--- src/rtl/core_csr_file.sv ---
// core_csr_file: machine-mode CSR register file.
// Two write ports: execute stage (csrrw/s/c, final value) and interrupt controller.
// The interrupt port wins on an address collision. Owns the free-running 64-bit mcycle.
// Optional build macro CSR_MINSTRET_EN adds a 64-bit minstret counter at B02/B82.
module core_csr_file #(
    parameter int unsigned DW = 32,
    parameter int unsigned AW = 32
) (
    input  logic          clk_i,
    input  logic          rst_n_i,
    input  logic [AW-1:0] ex_raddr_i,
    output logic [DW-1:0] ex_rdata_o,
    input  logic          ex_we_i,
    input  logic [AW-1:0] ex_waddr_i,
    input  logic [DW-1:0] ex_wdata_i,
    input  logic          int_we_i,
    input  logic [AW-1:0] int_waddr_i,
    input  logic [DW-1:0] int_wdata_i,
    input  logic          inst_retire_i,
    output logic [DW-1:0] csr_mtvec_o,
    output logic [DW-1:0] csr_mepc_o,
    output logic [DW-1:0] csr_mstatus_o,
    output logic          mie_en_o
);
    localparam int unsigned HW  = 32;
    localparam int unsigned HW1 = HW + 1;
    localparam int unsigned CW  = 2 * HW;

    localparam logic [11:0] A_MSTATUS  = 12'h300;
    localparam logic [11:0] A_MIE      = 12'h304;
    localparam logic [11:0] A_MTVEC    = 12'h305;
    localparam logic [11:0] A_MSCRATCH = 12'h340;
    localparam logic [11:0] A_MEPC     = 12'h341;
    localparam logic [11:0] A_MCAUSE   = 12'h342;
    localparam logic [11:0] A_CYC_LO   = 12'hB00;
    localparam logic [11:0] A_CYC_HI   = 12'hB80;

    localparam int unsigned I_MSTATUS  = 0;
    localparam int unsigned I_MIE      = 1;
    localparam int unsigned I_MTVEC    = 2;
    localparam int unsigned I_MSCRATCH = 3;
    localparam int unsigned I_MEPC     = 4;
    localparam int unsigned I_MCAUSE   = 5;
    localparam int unsigned I_CYC_LO   = 6;
    localparam int unsigned I_CYC_HI   = 7;
`ifdef CSR_MINSTRET_EN
    localparam logic [11:0] A_INS_LO   = 12'hB02;
    localparam logic [11:0] A_INS_HI   = 12'hB82;
    localparam int unsigned I_INS_LO   = 8;
    localparam int unsigned I_INS_HI   = 9;
    localparam int unsigned NREG       = 10;
`else
    localparam int unsigned NREG       = 8;
`endif

    logic [DW-1:0] r_mstatus, r_mie, r_mtvec, r_mscratch, r_mepc, r_mcause;
    logic [CW-1:0] r_mcycle;

    logic [11:0]                w_ra, w_ex_wa, w_int_wa;
    logic [NREG-1:0]            w_ex_hit, w_int_hit, w_hit;
    logic [NREG-1:0][DW-1:0]    w_wd;
    logic [CW-1:0]              w_mcycle_nxt;
    logic                       w_unused_bits;

    // One-hot decode of a 12-bit CSR address; unmapped addresses decode to zero.
    function automatic logic [NREG-1:0] f_dec(input logic [11:0] a);
        f_dec = '0;
        case (a)
            A_MSTATUS:  f_dec[I_MSTATUS]  = 1'b1;
            A_MIE:      f_dec[I_MIE]      = 1'b1;
            A_MTVEC:    f_dec[I_MTVEC]    = 1'b1;
            A_MSCRATCH: f_dec[I_MSCRATCH] = 1'b1;
            A_MEPC:     f_dec[I_MEPC]     = 1'b1;
            A_MCAUSE:   f_dec[I_MCAUSE]   = 1'b1;
            A_CYC_LO:   f_dec[I_CYC_LO]   = 1'b1;
            A_CYC_HI:   f_dec[I_CYC_HI]   = 1'b1;
`ifdef CSR_MINSTRET_EN
            A_INS_LO:   f_dec[I_INS_LO]   = 1'b1;
            A_INS_HI:   f_dec[I_INS_HI]   = 1'b1;
`endif
            default:    f_dec = '0;
        endcase
    endfunction

    // 64-bit counter step: a written half takes the written value; a written high half
    // swallows the low-half carry, a written low half still lets its old carry reach the high half.
    function automatic logic [CW-1:0] f_cnt(input logic [CW-1:0] cur, input logic inc,
                                            input logic lo_wr, input logic [HW-1:0] lo_d,
                                            input logic hi_wr, input logic [HW-1:0] hi_d);
        logic [HW:0]   lo_sum;
        logic [HW-1:0] hi_sum;
        lo_sum = {1'b0, cur[HW-1:0]} + HW1'(inc);
        hi_sum = cur[CW-1:HW] + HW'(lo_sum[HW]);
        f_cnt  = {(hi_wr ? hi_d : hi_sum), (lo_wr ? lo_d : lo_sum[HW-1:0])};
    endfunction

    assign w_ra     = ex_raddr_i[11:0];
    assign w_ex_wa  = ex_waddr_i[11:0];
    assign w_int_wa = int_waddr_i[11:0];

    // Per-register write strobes and data; the interrupt port overrides the execute port.
    always_comb begin
        w_ex_hit  = ex_we_i  ? f_dec(w_ex_wa)  : '0;
        w_int_hit = int_we_i ? f_dec(w_int_wa) : '0;
        w_hit     = w_ex_hit | w_int_hit;
        for (int i = 0; i < int'(NREG); i++) begin
            w_wd[i] = w_int_hit[i] ? int_wdata_i : ex_wdata_i;
        end
    end

    assign w_mcycle_nxt = f_cnt(r_mcycle, 1'b1,
                                w_hit[I_CYC_LO], HW'(w_wd[I_CYC_LO]),
                                w_hit[I_CYC_HI], HW'(w_wd[I_CYC_HI]));

    // CSR storage and mcycle counter.
    always_ff @(posedge clk_i or negedge rst_n_i) begin
        if (!rst_n_i) begin
            r_mstatus  <= '0;
            r_mie      <= '0;
            r_mtvec    <= '0;
            r_mscratch <= '0;
            r_mepc     <= '0;
            r_mcause   <= '0;
            r_mcycle   <= '0;
        end else begin
            if (w_hit[I_MSTATUS])  r_mstatus  <= w_wd[I_MSTATUS];
            if (w_hit[I_MIE])      r_mie      <= w_wd[I_MIE];
            if (w_hit[I_MTVEC])    r_mtvec    <= w_wd[I_MTVEC];
            if (w_hit[I_MSCRATCH]) r_mscratch <= w_wd[I_MSCRATCH];
            if (w_hit[I_MEPC])     r_mepc     <= w_wd[I_MEPC];
            if (w_hit[I_MCAUSE])   r_mcause   <= w_wd[I_MCAUSE];
            r_mcycle <= w_mcycle_nxt;
        end
    end

`ifdef CSR_MINSTRET_EN
    logic [CW-1:0] r_minstret;
    logic [CW-1:0] w_minstret_nxt;

    assign w_minstret_nxt = f_cnt(r_minstret, inst_retire_i,
                                  w_hit[I_INS_LO], HW'(w_wd[I_INS_LO]),
                                  w_hit[I_INS_HI], HW'(w_wd[I_INS_HI]));

    // Retired-instruction counter.
    always_ff @(posedge clk_i or negedge rst_n_i) begin
        if (!rst_n_i) r_minstret <= '0;
        else          r_minstret <= w_minstret_nxt;
    end

    assign w_unused_bits = ^{ex_raddr_i[AW-1:12], ex_waddr_i[AW-1:12], int_waddr_i[AW-1:12]};
`else
    assign w_unused_bits = ^{ex_raddr_i[AW-1:12], ex_waddr_i[AW-1:12], int_waddr_i[AW-1:12],
                             inst_retire_i};
`endif

    // Execute-stage read mux; unmapped addresses read zero.
    always_comb begin
        ex_rdata_o = '0;
        case (w_ra)
            A_MSTATUS:  ex_rdata_o = r_mstatus;
            A_MIE:      ex_rdata_o = r_mie;
            A_MTVEC:    ex_rdata_o = r_mtvec;
            A_MSCRATCH: ex_rdata_o = r_mscratch;
            A_MEPC:     ex_rdata_o = r_mepc;
            A_MCAUSE:   ex_rdata_o = r_mcause;
            A_CYC_LO:   ex_rdata_o = DW'(r_mcycle[HW-1:0]);
            A_CYC_HI:   ex_rdata_o = DW'(r_mcycle[CW-1:HW]);
`ifdef CSR_MINSTRET_EN
            A_INS_LO:   ex_rdata_o = DW'(r_minstret[HW-1:0]);
            A_INS_HI:   ex_rdata_o = DW'(r_minstret[CW-1:HW]);
`endif
            default:    ex_rdata_o = '0;
        endcase
    end

    assign csr_mtvec_o   = r_mtvec;
    assign csr_mepc_o    = r_mepc;
    assign csr_mstatus_o = r_mstatus;
    assign mie_en_o      = r_mstatus[3];

endmodule
--- config.mk ---
export PLATFORM = asap7
export DESIGN_NAME = core_csr_file
export DESIGN_NICKNAME = d
export VERILOG_FILES = /design/src/rtl/core_csr_file.sv
export SDC_FILE = /design/constraint.sdc
export NUM_CORES = 1
export LEC_CHECK = 0
export BUFFER_PORTS_ARGS = -buffer_cell BUFx2_ASAP7_75t_R
export CAP_MARGIN = 20
export CORE_ASPECT_RATIO = 0.6
export CORE_UTILIZATION = 40
export CORNER = BC
export CTS_CLUSTER_SIZE = 8
export DETAILED_ROUTE_END_ITERATION = 10
export PLACE_DENSITY = 0.7
export SLEW_MARGIN = 10
export SYNTH_ARGS = -nofsm -noshare
export SYNTH_HDL_FRONTEND = slang
export SYNTH_SLANG_ARGS = --single-unit
--- constraint.sdc ---
# times in ps, capacitances in fF
create_clock -name clk_i -period 468 [get_ports clk_i]
set_input_delay 93.6 -clock clk_i [delete_from_list [all_inputs] [get_ports clk_i]]
set_output_delay 93.6 -clock clk_i [all_outputs]
set_load 5 [all_outputs]
# Word-level counts from Yosys, hierarchy flattened
# Cells that the tools add are included.
# W data, S select, Z words.
[totals]
wordCells = 63
reg_bits = 256
output_inout_bits = 129
in_bits = 165
[classes]
eq_ne = 24
muxes = 29
add_sub_neg = 2
bitwise_logic = 1
[op_table]
columns = ["op", "count"]
rows = [
  ["$mux W32", 10],
  ["$pmux W32 S8", 1],
  ["$eq A12 B10 Y1 const B", 18],
  ["$eq A12 B12 Y1 const B", 6],
  ["$add A32 B1 Y33 const B", 1],
  ["$add A32 B1 Y32", 1],
  ["$mux W1", 16],
  ["$mux W8", 2],
  ["$or A8 B8 Y8", 1],
]

# Logic depth before layout (Yosys ltp)
# Gate-level depths: netlist of run 1.
[depth]
depth_word = 5
depth_mapped = 11
depth_no_buf = 7

# Least setup slack after synthesis of run 1
# Ideal clock, no wire load.
[synth_timing]
path_type = "in2out"
startpoint = "input port ex_raddr_i[9]"
endpoint = "output port ex_rdata_o[25]"
cell_stages = 9
path_slack_ps = 63.3
required_time_ps = 374.4
t_arrival_ps = 311.1
n_path_buf = 3
cell_sequence = "NAND2x1 OR3x1 OR5x1 OR5x1 BUFx2 BUFx2 BUFx2 OAI22x1 OR5x1"
[synth_via]
elab_chain_cells = 2
word_cells_on_any_way = 9
cone_classes = "8 x eq/ne; 1 x mux"
[synth_rtl]
columns = ["item", "line", "text"]
rows = [
  ["from (decl)", "11", "input logic [AW-1:0] ex_raddr_i,"],
  ["$eq A12 B12 Y1 / $eq A12 B10 Y1 (equally long branches)", "159", "case (w_ra)"],
  ["$pmux W32 S8 (*)", "159", ""],
  ["to (decl)", "12", "output logic [DW-1:0] ex_rdata_o,"],
]
# Mark *: on every way between the ends. The rest lies on a longest branch, timed or not.

# Worst setup path after layout of run 1
[layout_timing]
startpoint = "input port ex_raddr_i[9]"
endpoint = "output port ex_rdata_o[16]"
# Same word-level chain as after synthesis.

==> summary.md, run 1 <==
| Metric | Value |
|---|---|
| Status | `complete, no violations` |
| Initial Util | `40.40%` |
| Vias in the first global route | `18280` |
| Min-Delay Path Class | `in2async` |
| Post-cts sizing count | `0` |
| XOR/XNOR Fraction of Synth Area | `2.256%` |
| Avg WL per Cell | `2.998 um` |
| Total power | `around 2.0 mW` |
| Maximum clock frequency | `approximately 2.3 GHz` |
| Area grow syn2layout | `14.78%` |
| Crit. End Element | `primary output` |
| CTS tree | `done` |
| Slew at the pin closest to its max-slew limit | `179.4 ps` |
| Routed via count | `20760` |
| GP Congestion | `0.6056` |
| Compound-cell area share of the yosys netlist | `between 20% and 30%` |
| Clock Skews | `a little over 7 ps` |
| Finished Layout Cells | `2453` |
| Fill cells | `around 3000` |
| R2R depth | `7` |
| Largest family of logic cells by synthesized area | `compound AO/OA/AOI/OAI gates` |
| Placed insts | `~2400` |
| Clock latency on the worst-skew pair | `70 ps` |
| CP Data Arrival Time | `337 ps` |
| Post-DP HPWL | `5057 um` |
| Crit share post-route | `between 90 and 100%` |
| Final Hold Fails | `0` |
| Final antenna-violating net count | `0` |
| Hold-fix buffers, CTS | `0` |
| Register area share after synthesis | `38.99%` |
| H-tree levels | `2` |
| Final setup viols | `0` |
| Adder-Cell Fraction of Synth Area | `0%` |
| Gate Count Post-Synth | `1883` |
| Simple-Gate Fraction of Synth Area | `24.43%` |
| Drc violations | `0` |
| # IOs | `294` |
| Max Cap Viol | `0` |
| Fin nets | `roughly 2400` |
| Flops & latches, synth | `roughly 260` |
| Reg-to-reg critical path endpoint | `r_mcycle[60]` |
| Most frequent cells in the layout | `DFFASRHQNx1, TIEHIx1, AO21x1` |
| Global Route Usage Sum | `between 10% and 20%` |
| Port Buffer Count | `about 230` |
| Unrepaired setup endpoints after global routing | `no` |
| Yosys warning count | `1` |
| Clock tree root driver cell | `BUFx8` |
| First-pass GRT wire length | `10820 um` |
| Num CTS Buffers | `37` |
| Pwr Density | `a little over 7000 nW/um^2` |
| Final Slew Violations | `0` |
| Setup TNS | `0 ps` |
| Iter 0 DRT Violations | `516` |
| Crit-path max FO | `32` |
| Post-synth top area share | `38.99%` |
| Detailed Route WL | `between 7000 and 8000 um` |
| Proportion of layout cells with a drive suffix above 1 | `30.20%` |
| Clock sinks | `256` |
| DIE WIDTH | `~34 um` |
| Die height | `21.32 um` |
| Lkg Pwr | `188.9 nW` |
| Synth unique cells | `33` |
| Core Region | `615.9 um^2` |
| Die Footprint | `729.2 um^2` |
| DRT Pass-1 Iters | `4` |
| Crit path kind | `in2out` |
| Largest net degree at the start of global routing | `66` |
| Clk slew on worst S/H paths | `around 8 ps` |
| Area leader, netlist | `DFFASRHQNx1` |
| Req. time, crit path | `roughly 370 ps` |
| Maximum vdd ir drop | `3.732 mV` |
| Vias/cell | `approximately 8.5` |
| Min Tclk post-route | `between 400 and 500 ps` |
| Post-CTS Setup Inserts | `0` |
| Grt ovf | `0` |
| Top FF cell, synth | `DFFASRHQNx1` |
| R2R setup slack | `134 ps` |
| FP Rows | `71` |
| Asr flop ratio synth | `100.0%` |
| Clock buffer depth | `3` |
| # diodes | `0` |
| Mean Syn Cell Area | `0.1322 um^2` |
| FF-to-FF Start | `r_mcycle[1]` |
| Startpoint Class | `primary input` |
| Top cells by area, synth | `DFFASRHQNx1, AO21x1, OA21x2` |
| Synthesized area | `248.9 um^2` |
| Rel. slew slack | `43.94%` |
flip-flops by register name (all words and copies together) (netlist names):
name	flops
csr_mepc_o	32
csr_mstatus_o	32
csr_mtvec_o	32
r_mcause	32
r_mcycle	64
r_mie	32
r_mscratch	32
per-stage QoR:
stage / utilization, % / area (um^2) / hold WS, ps / setup slack [ps]
after floorplan: - / 260.0 / 53.60 / 63.34
after global placement: 44.46 / 273.8 / 59.45 / 49.44
after detailed placement: 44.46 / 273.8 / 59.20 / 47.02
after CTS: 46.38 / 285.7 / 34.88 / 46.53
after global routing: 46.38 / 285.7 / 30.82 / 34.14
final: 46.38 / 285.7 / 31.42 / 37.67
Yosys cell counts, types with 21 or more instances:
library cell,instances
AND2x2,46
AND3x1,27
AO21x1,239
BUFx2,173
DFFASRHQNx1,256
INVx1,120
NAND2x1,209
NOR2x1,158
OA211x2,39
OA21x2,181
OA222x2,21
OAI21x1,41
OAI22x1,75
OR2x2,29
OR3x1,111
OR4x1,67
OR5x1,22
XOR2x2,28
area by class of cell:
cell class | count | area (um^2) | area share (%)
Clock buffer | 38 | 11.46 | 4.012
Clock inverter | 1 | 0.3791 | 0.1327
Inverter | 120 | 5.249 | 1.837
Multi-Input combinational cell | 1329 | 133.3 | 46.67
Sequential cell | 256 | 97.04 | 33.97
Tap cell | 178 | 5.190 | 1.817
Tie cell | 256 | 11.20 | 3.920
Timing Repair Buffer | 275 | 21.83 | 7.641
routing by layer:
layer	share of wire [%]	vias up	track usage (%)	routed length, um
M7	0	-	0	0
M6	0	0	0	0
M5	2.5	2	1.925	187
M4	17	222	4.414	1282
M3	43	2050	20.78	3137
M2	37	11440	30.86	2747
M1	-	7048	-	-
power by group:
part | switching, mW | internal, mW
Clock | 0.380 | 0.691
Combinational | 0.125 | 0.0982
Sequential | 0.0268 | 0.695
Total | 0.532 | 1.48
worst max-delay path: stages:
cell and delay [ps]:
BUFx2 11, NAND2x1 6, OR3x1 23, OR5x1 42
OR5x1 38, BUFx6f 24, OA222x2 40, OAI21x1 7
OR3x1 16, BUFx2 20
cell families after synthesis:
group | count (synthesis)
other cells | 1
compound gates | 620
xor+xnor | 35
buf+inv | 297
simple gates | 674
flops | 256
worst max path at each step:
| stage | start | endpoint | slack (ps) | cells after the start |
|---|---|---|---|---|
| 2_1_floorplan | ex_raddr_i[9] | ex_rdata_o[25] | 63 | 9 |
| 3_3_place_gp | ex_raddr_i[9] | ex_rdata_o[19] | 49 | 10 |
| 3_5_place_dp | ex_raddr_i[9] | ex_rdata_o[19] | 47 | 10 |
| 4_1_cts | ex_raddr_i[9] | ex_rdata_o[19] | 47 | 10 |
| 5_1_grt | ex_raddr_i[9] | ex_rdata_o[19] | 34 | 10 |
| 6_report | ex_raddr_i[9] | ex_rdata_o[16] | 38 | 10 |
Note: power is estimated with default switching activity, not from simulation.
==> run 2, diff against run 1 <==
--- a/config.mk
+++ b/config.mk
@@ -5,14 +5,14 @@
 export SDC_FILE = /design/constraint.sdc
 export NUM_CORES = 1
 export LEC_CHECK = 0
-export BUFFER_PORTS_ARGS = -buffer_cell BUFx2_ASAP7_75t_R
 export CAP_MARGIN = 20
 export CORE_ASPECT_RATIO = 0.6
 export CORE_UTILIZATION = 40
 export CORNER = BC
 export CTS_CLUSTER_SIZE = 8
 export DETAILED_ROUTE_END_ITERATION = 10
-export PLACE_DENSITY = 0.7
+export DONT_BUFFER_PORTS = 1
+export PLACE_DENSITY = 0.66
 export SLEW_MARGIN = 10
 export SYNTH_ARGS = -nofsm -noshare
 export SYNTH_HDL_FRONTEND = slang
==> run 2 against run 1 <==
Against the previous run: total power down 2.8%; sequential power about the same; critical path type unchanged; clock power is essentially flat; first-iteration DRC count down 14%.
==> summary.md, run 2 (same netlist as run 1, synthesis figures left out) <==
| Metric | Value |
|---|---|
| Status | `complete, no violations` |
| CP Launch Point | `ex_raddr_i[9]` |
| Crit. End Element | `primary output` |
| DIE WIDTH | `34.20 um` |
| Min-Delay Path Class | `in2async` |
| Max Cap Viol | `0` |
| Fin nets | `2210` |
| Clock sinks | `around 260` |
| Die Footprint | `around 730 um^2` |
| M3 GRT Util | `20.45%` |
| Proportion of layout cells with a drive suffix above 1 | `22.39%` |
| Slew at the pin closest to its max-slew limit | `231.4 ps` |
| Biggest register | `r_mcycle` |
| Fill cells | `3008` |
| DRT Pass-1 Iters | `4` |
| Final Hold Fails | `0` |
| Global Route M4 Usage | `approximately 5.0%` |
| Unrepaired setup endpoints after global routing | `no` |
| Die height | `21.32 um` |
| Reg-to-reg critical path endpoint | `r_mcycle[60]` |
| Global Route Usage Sum | `11.84%` |
| Crit share post-route | `90.57%` |
| FF-to-FF Start | `r_mcycle[1]` |
| Avg WL per Cell | `3.350 um` |
| Crit-path max FO | `13` |
| Clock latency on the worst-skew pair | `71 ps` |
| Maximum vdd ir drop | `roughly 3.2 mV` |
| Iter 0 DRT Violations | `~450` |
| First-pass GRT wire length | `between 10000 and 15000 um` |
| Final Slew Violations | `0` |
| Vias in the first global route | `17200` |
| Clock Skews | `about 7.5 ps` |
| Detailed Route WL | `approximately 7500 um` |
| Setup crit end | `ex_rdata_o[14]` |
| Final antenna-violating net count | `0` |
| Gr busiest metal | `M2` |
| Vias/cell | `9.036` |
| Startpoint Class | `primary input` |
| H-tree levels | `2` |
| # diodes | `0` |
| Port Buffer Count | `0` |
| Hold-fix buffers, CTS | `0` |
| Num CTS Buffers | `37` |
| Clock buffer depth | `3` |
| Maximum clock frequency | `2.359 GHz` |
| Lkg Pwr | `172.4 nW` |
| Setup TNS | `0 ps` |
| Area occupied by multi-input gates | `133.3 um^2` |
| Req. time, crit path | `around 370 ps` |
| Clk slew on worst S/H paths | `between 7 and 8 ps` |
| Final setup viols | `0` |
| # IOs | `294` |
| Min Tclk post-route | `423.8 ps` |
| Clock tree root driver cell | `BUFx8` |
| Post-DP HPWL | `5079 um` |
| FF/Latch Area | `97.04 um^2` |
| Rel. slew slack | `27.69%` |
| Pwr Density | `7276 nW/um^2` |
| Core Region | `615.9 um^2` |
| GP Congestion | `about 0.61` |
| FP Rows | `71` |
| R2R setup slack | `between 100 and 150 ps` |
| Post-cts sizing count | `0` |
| Crit path kind | `in2out` |
| Routed length on M2 | `2862 um` |
| Hold Slack | `5.149 ps` |
| Largest net degree at the start of global routing | `257` |
| Drc violations | `0` |
| Most frequent cells in the layout | `DFFASRHQNx1, TIEHIx1, AO21x1` |
| R2R depth | `7` |
| Initial Util | `40.40%` |
| Routed wl M3 | `3087 um` |
| Routed via count | `20100` |
| Max FFs per register | `64` |
| Area grow syn2layout | `8.167%` |
| Grt ovf | `0` |
| CP Data Arrival Time | `330 ps` |
| M2 GRT Util | `31.05%` |
| Post-CTS Setup Inserts | `0` |
| CTS tree | `done` |
| Routed M4 length | `1289 um` |
## run 2: worst min-delay path by stage
stage                             from              end  cells past startpoint
after floorplan           r_mcycle[61]     r_mcycle[61]                      2
after global placement    r_mcycle[61]     r_mcycle[61]                      2
after detailed placement  r_mcycle[61]     r_mcycle[61]                      2
after CTS                      rst_n_i   csr_mepc_o[24]                      0
after global routing           rst_n_i  csr_mtvec_o[25]                      0
final                          rst_n_i  csr_mtvec_o[25]                      0
## run 2: routing by layer
metal,vias to the layer above,share of wire (%)
M7,-,0
M6,0,0
M5,0,2.8
M4,243,17
M3,2099,41
M2,11160,38
M1,6589,-
## run 2: layout make-up
| cell class | instances | share of cell area (%) |
|---|---|---|
| well taps | 178 | 1.928 |
| flip-flops and latches | 256 | 36.05 |
| tie cells | 256 | 4.160 |
| repair buffers | 45 | 1.917 |
| inverters | 120 | 1.950 |
| clock buffers | 37 | 4.138 |
| multi-input cells | 1329 | 49.52 |
| clock inverters | 3 | 0.3358 |
## run 2: worst max-delay path, stage by stage
cell,delay (ps)
NAND2x1,5
OR3x1,22
OR5x1,40
OR3x1,27
OR3x1,48
BUFx3,36
OAI22x1,17
OR3x1,29
## run 2: stage by stage
step           power, mW  area, um^2  setup slack, ps  util [%]  std cells
6_report           1.959       269.2            44.15     43.70       2224
5_1_grt            1.997       269.2            37.73     43.70       2224
4_1_cts            1.942       268.4            46.52     43.58       2222
3_5_place_dp      0.8758       256.4            46.78     41.63       2182
3_3_place_gp      0.8745       256.4            48.37     41.63       2182
2_1_floorplan     0.8871       260.0            63.34         -       2138
## run 2: report_power, final
part,internal (mW),switching (mW)
Combinational,0.0814,0.0796
Clock,0.681,0.394
Sequential,0.695,0.0272
==> run 3, diff against run 2 <==
--- a/config.mk
+++ b/config.mk
@@ -9,11 +9,11 @@
 export CORE_ASPECT_RATIO = 0.6
 export CORE_UTILIZATION = 40
 export CORNER = BC
+export CTS_BUF_LIST = BUFx8_ASAP7_75t_R BUFx16f_ASAP7_75t_R
 export CTS_CLUSTER_SIZE = 8
 export DETAILED_ROUTE_END_ITERATION = 10
 export DONT_BUFFER_PORTS = 1
 export PLACE_DENSITY = 0.66
-export SLEW_MARGIN = 10
 export SYNTH_ARGS = -nofsm -noshare
 export SYNTH_HDL_FRONTEND = slang
 export SYNTH_SLANG_ARGS = --single-unit
==> run 3 against run 2 <==
Against the previous run: sequential power hardly changed; critical path depth is the same; die area unchanged; via count rose by 0.39%; cell count unchanged; largest power group unchanged; hold slack improved by 0.34 ps; global-route usage did not move; flip-flop and latch count unchanged; combinational power about the same; design area did not move; largest cell class unchanged.
==> summary.md, run 3 (same netlist as run 1, synthesis figures left out) <==
| Metric | Value |
|---|---|
| Final worst slack | `approximately 43 ps` |
| Num CTS Buffers | `37` |
| Slew at the pin closest to its max-slew limit | `253.3 ps` |
| Detailed Route WL | `about 7500 um` |
| Clock group share of total power | `54.9%` |
| Proportion of layout cells with a drive suffix above 1 | `between 20% and 30%` |
| Sw Pwr | `about 0.50 mW` |
| Die Footprint | `729.2 um^2` |
| Hold-fix buffers, CTS | `0` |
| Die height | `21.32 um` |
| Clock buffer depth | `3` |
| First-pass GRT wire length | `approximately 11000 um` |
| Area grow syn2layout | `8.167%` |
| Biggest register | `r_mcycle` |
| Maximum clock frequency | `between 2 and 2.5 GHz` |
| Dpl ws | `roughly 47 ps` |
| Setup TNS | `0 ps` |
| GP Congestion | `0.6099` |
| Status | `complete, no violations` |
| # IOs | `slightly below 300` |
| Crit. End Element | `primary output` |
| Vias/cell | `slightly above 9` |
| Min Tclk post-route | `424.9 ps` |
| Post-DP HPWL | `5079 um` |
| Iter 0 DRT Violations | `467` |
| Grt ovf | `0` |
| CTS tree | `done` |
| Finished Layout Cells | `2224` |
| Int Pwr | `1.458 mW` |
| Core Region | `615.9 um^2` |
| Drc violations | `0` |
| Clock latency on the worst-skew pair | `roughly 71 ps` |
| Post-CTS Setup Inserts | `0` |
| Clock Skews | `7.616 ps` |
| DRT Pass-1 Iters | `4` |
| Crit share post-route | `90.79%` |
| Maximum vdd ir drop | `~3.2 mV` |
| Final Hold Fails | `0` |
| Rel. slew slack | `20.85%` |
| Placed insts | `2182` |
| Final antenna-violating net count | `0` |
| Post-cts sizing count | `0` |
| # diodes | `0` |
| Min-Delay Path Class | `in2async` |
| Fill cells | `3008` |
| Global Route Usage Sum | `11.84%` |
| Largest net degree at the start of global routing | `257` |
| Initial Util | `roughly two fifths` |
| Clock tree root driver cell | `BUFx8` |
| Most frequent cells in the layout | `DFFASRHQNx1, TIEHIx1, AO21x1` |
| Crit path kind | `in2out` |
| Final core occ | `43.70%` |
| Startpoint Class | `primary input` |
| Crit-path max FO | `13` |
| Pwr Density | `7279 nW/um^2` |
| Clk slew on worst S/H paths | `8 ps` |
| CP Data Arrival Time | `~330 ps` |
| Comb power frac | `8.2%` |
| Sequential share of power | `36.9%` |
| Fin nets | `approximately 2200` |
| H-tree levels | `2` |
| Avg WL per Cell | `3.351 um` |
| Clock sinks | `256` |
| Max FFs per register | `64` |
| Total power | `a little under 2 mW` |
| FP Rows | `approximately 70` |
| Port Buffer Count | `0` |
| Routed via count | `20170` |
| Switch share | `25.57%` |
| Req. time, crit path | `374 ps` |
| Unrepaired setup endpoints after global routing | `no` |
| Max Cap Viol | `0` |
| DIE WIDTH | `34.20 um` |
| Final setup viols | `0` |
| Lkg Pwr | `172.4 nW` |
| Vias in the first global route | `17200` |
| Final Slew Violations | `0` |
-- run 3: stage by stage --
stage | hold slack (ps) | cell area (um^2)
floorplan | 53.60 | 260.0
global placement | 59.33 | 256.4
detailed placement | 59.12 | 256.4
CTS | 14.98 | 268.4
global route | 4.711 | 269.2
finish | 5.486 | 269.2
-- run 3: path summary, 6_finish.rpt --
path / from / to / slack, ps / depth (start not counted)
max in group asynchronous: rst_n_i / r_mscratch[13] / 277 / 2
worst max-delay path: ex_raddr_i[9] / ex_rdata_o[14] / 43 / 8
min in group clk_i: int_wdata_i[0] / r_mcause[0] / 25 / 1
worst min-delay path: rst_n_i / csr_mtvec_o[25] / 5 / 0
worst min register to register: r_mcycle[61] / r_mcycle[61] / 60 / 2
worst max register to register: r_mcycle[1] / r_mcycle[60] / 129 / 7
-- run 3: cell type report --
| type | count | area (um^2) | area share, % |
|---|---|---|---|
| multi-input cells | 1329 | 133.3 | 49.52 |
| flip-flops and latches | 256 | 97.04 | 36.05 |
| tie cells | 256 | 11.20 | 4.160 |
| clock buffers | 37 | 11.14 | 4.138 |
| inverters | 120 | 5.249 | 1.950 |
| well taps | 178 | 5.190 | 1.928 |
| repair buffers | 45 | 5.161 | 1.917 |
| clock inverters | 3 | 0.9040 | 0.3358 |
-- run 3: power by group through the flow --
stage,combinational [mW],clock [mW],sequential [mW]
after floorplan,0.163,0,0.724
after global placement,0.141,0,0.733
after detailed placement,0.143,0,0.733
after CTS,0.143,1.08,0.722
after global routing,0.167,1.11,0.722
final,0.161,1.08,0.723
-- run 3: metal layers --
layer  part of all wire [%]  routed length, um  track usage, %  up-vias
M3                       42               3095           20.45     2049
M2                       39               2883           31.05    11290
M5                      2.8                210           2.024        4
M6                    0.027                  2               0        0
M1                        -                  -               -     6589
M4                       17               1258           4.995      239
M7                        0                  0               0        -
-- run 3: worst max-delay path, cell delays in order --
cell	delay, ps
NAND2x1	5
OR3x1	22
OR5x1	40
OR3x1	27
OR3x1	48
BUFx3	35
OAI22x1	17
OR3x1	28
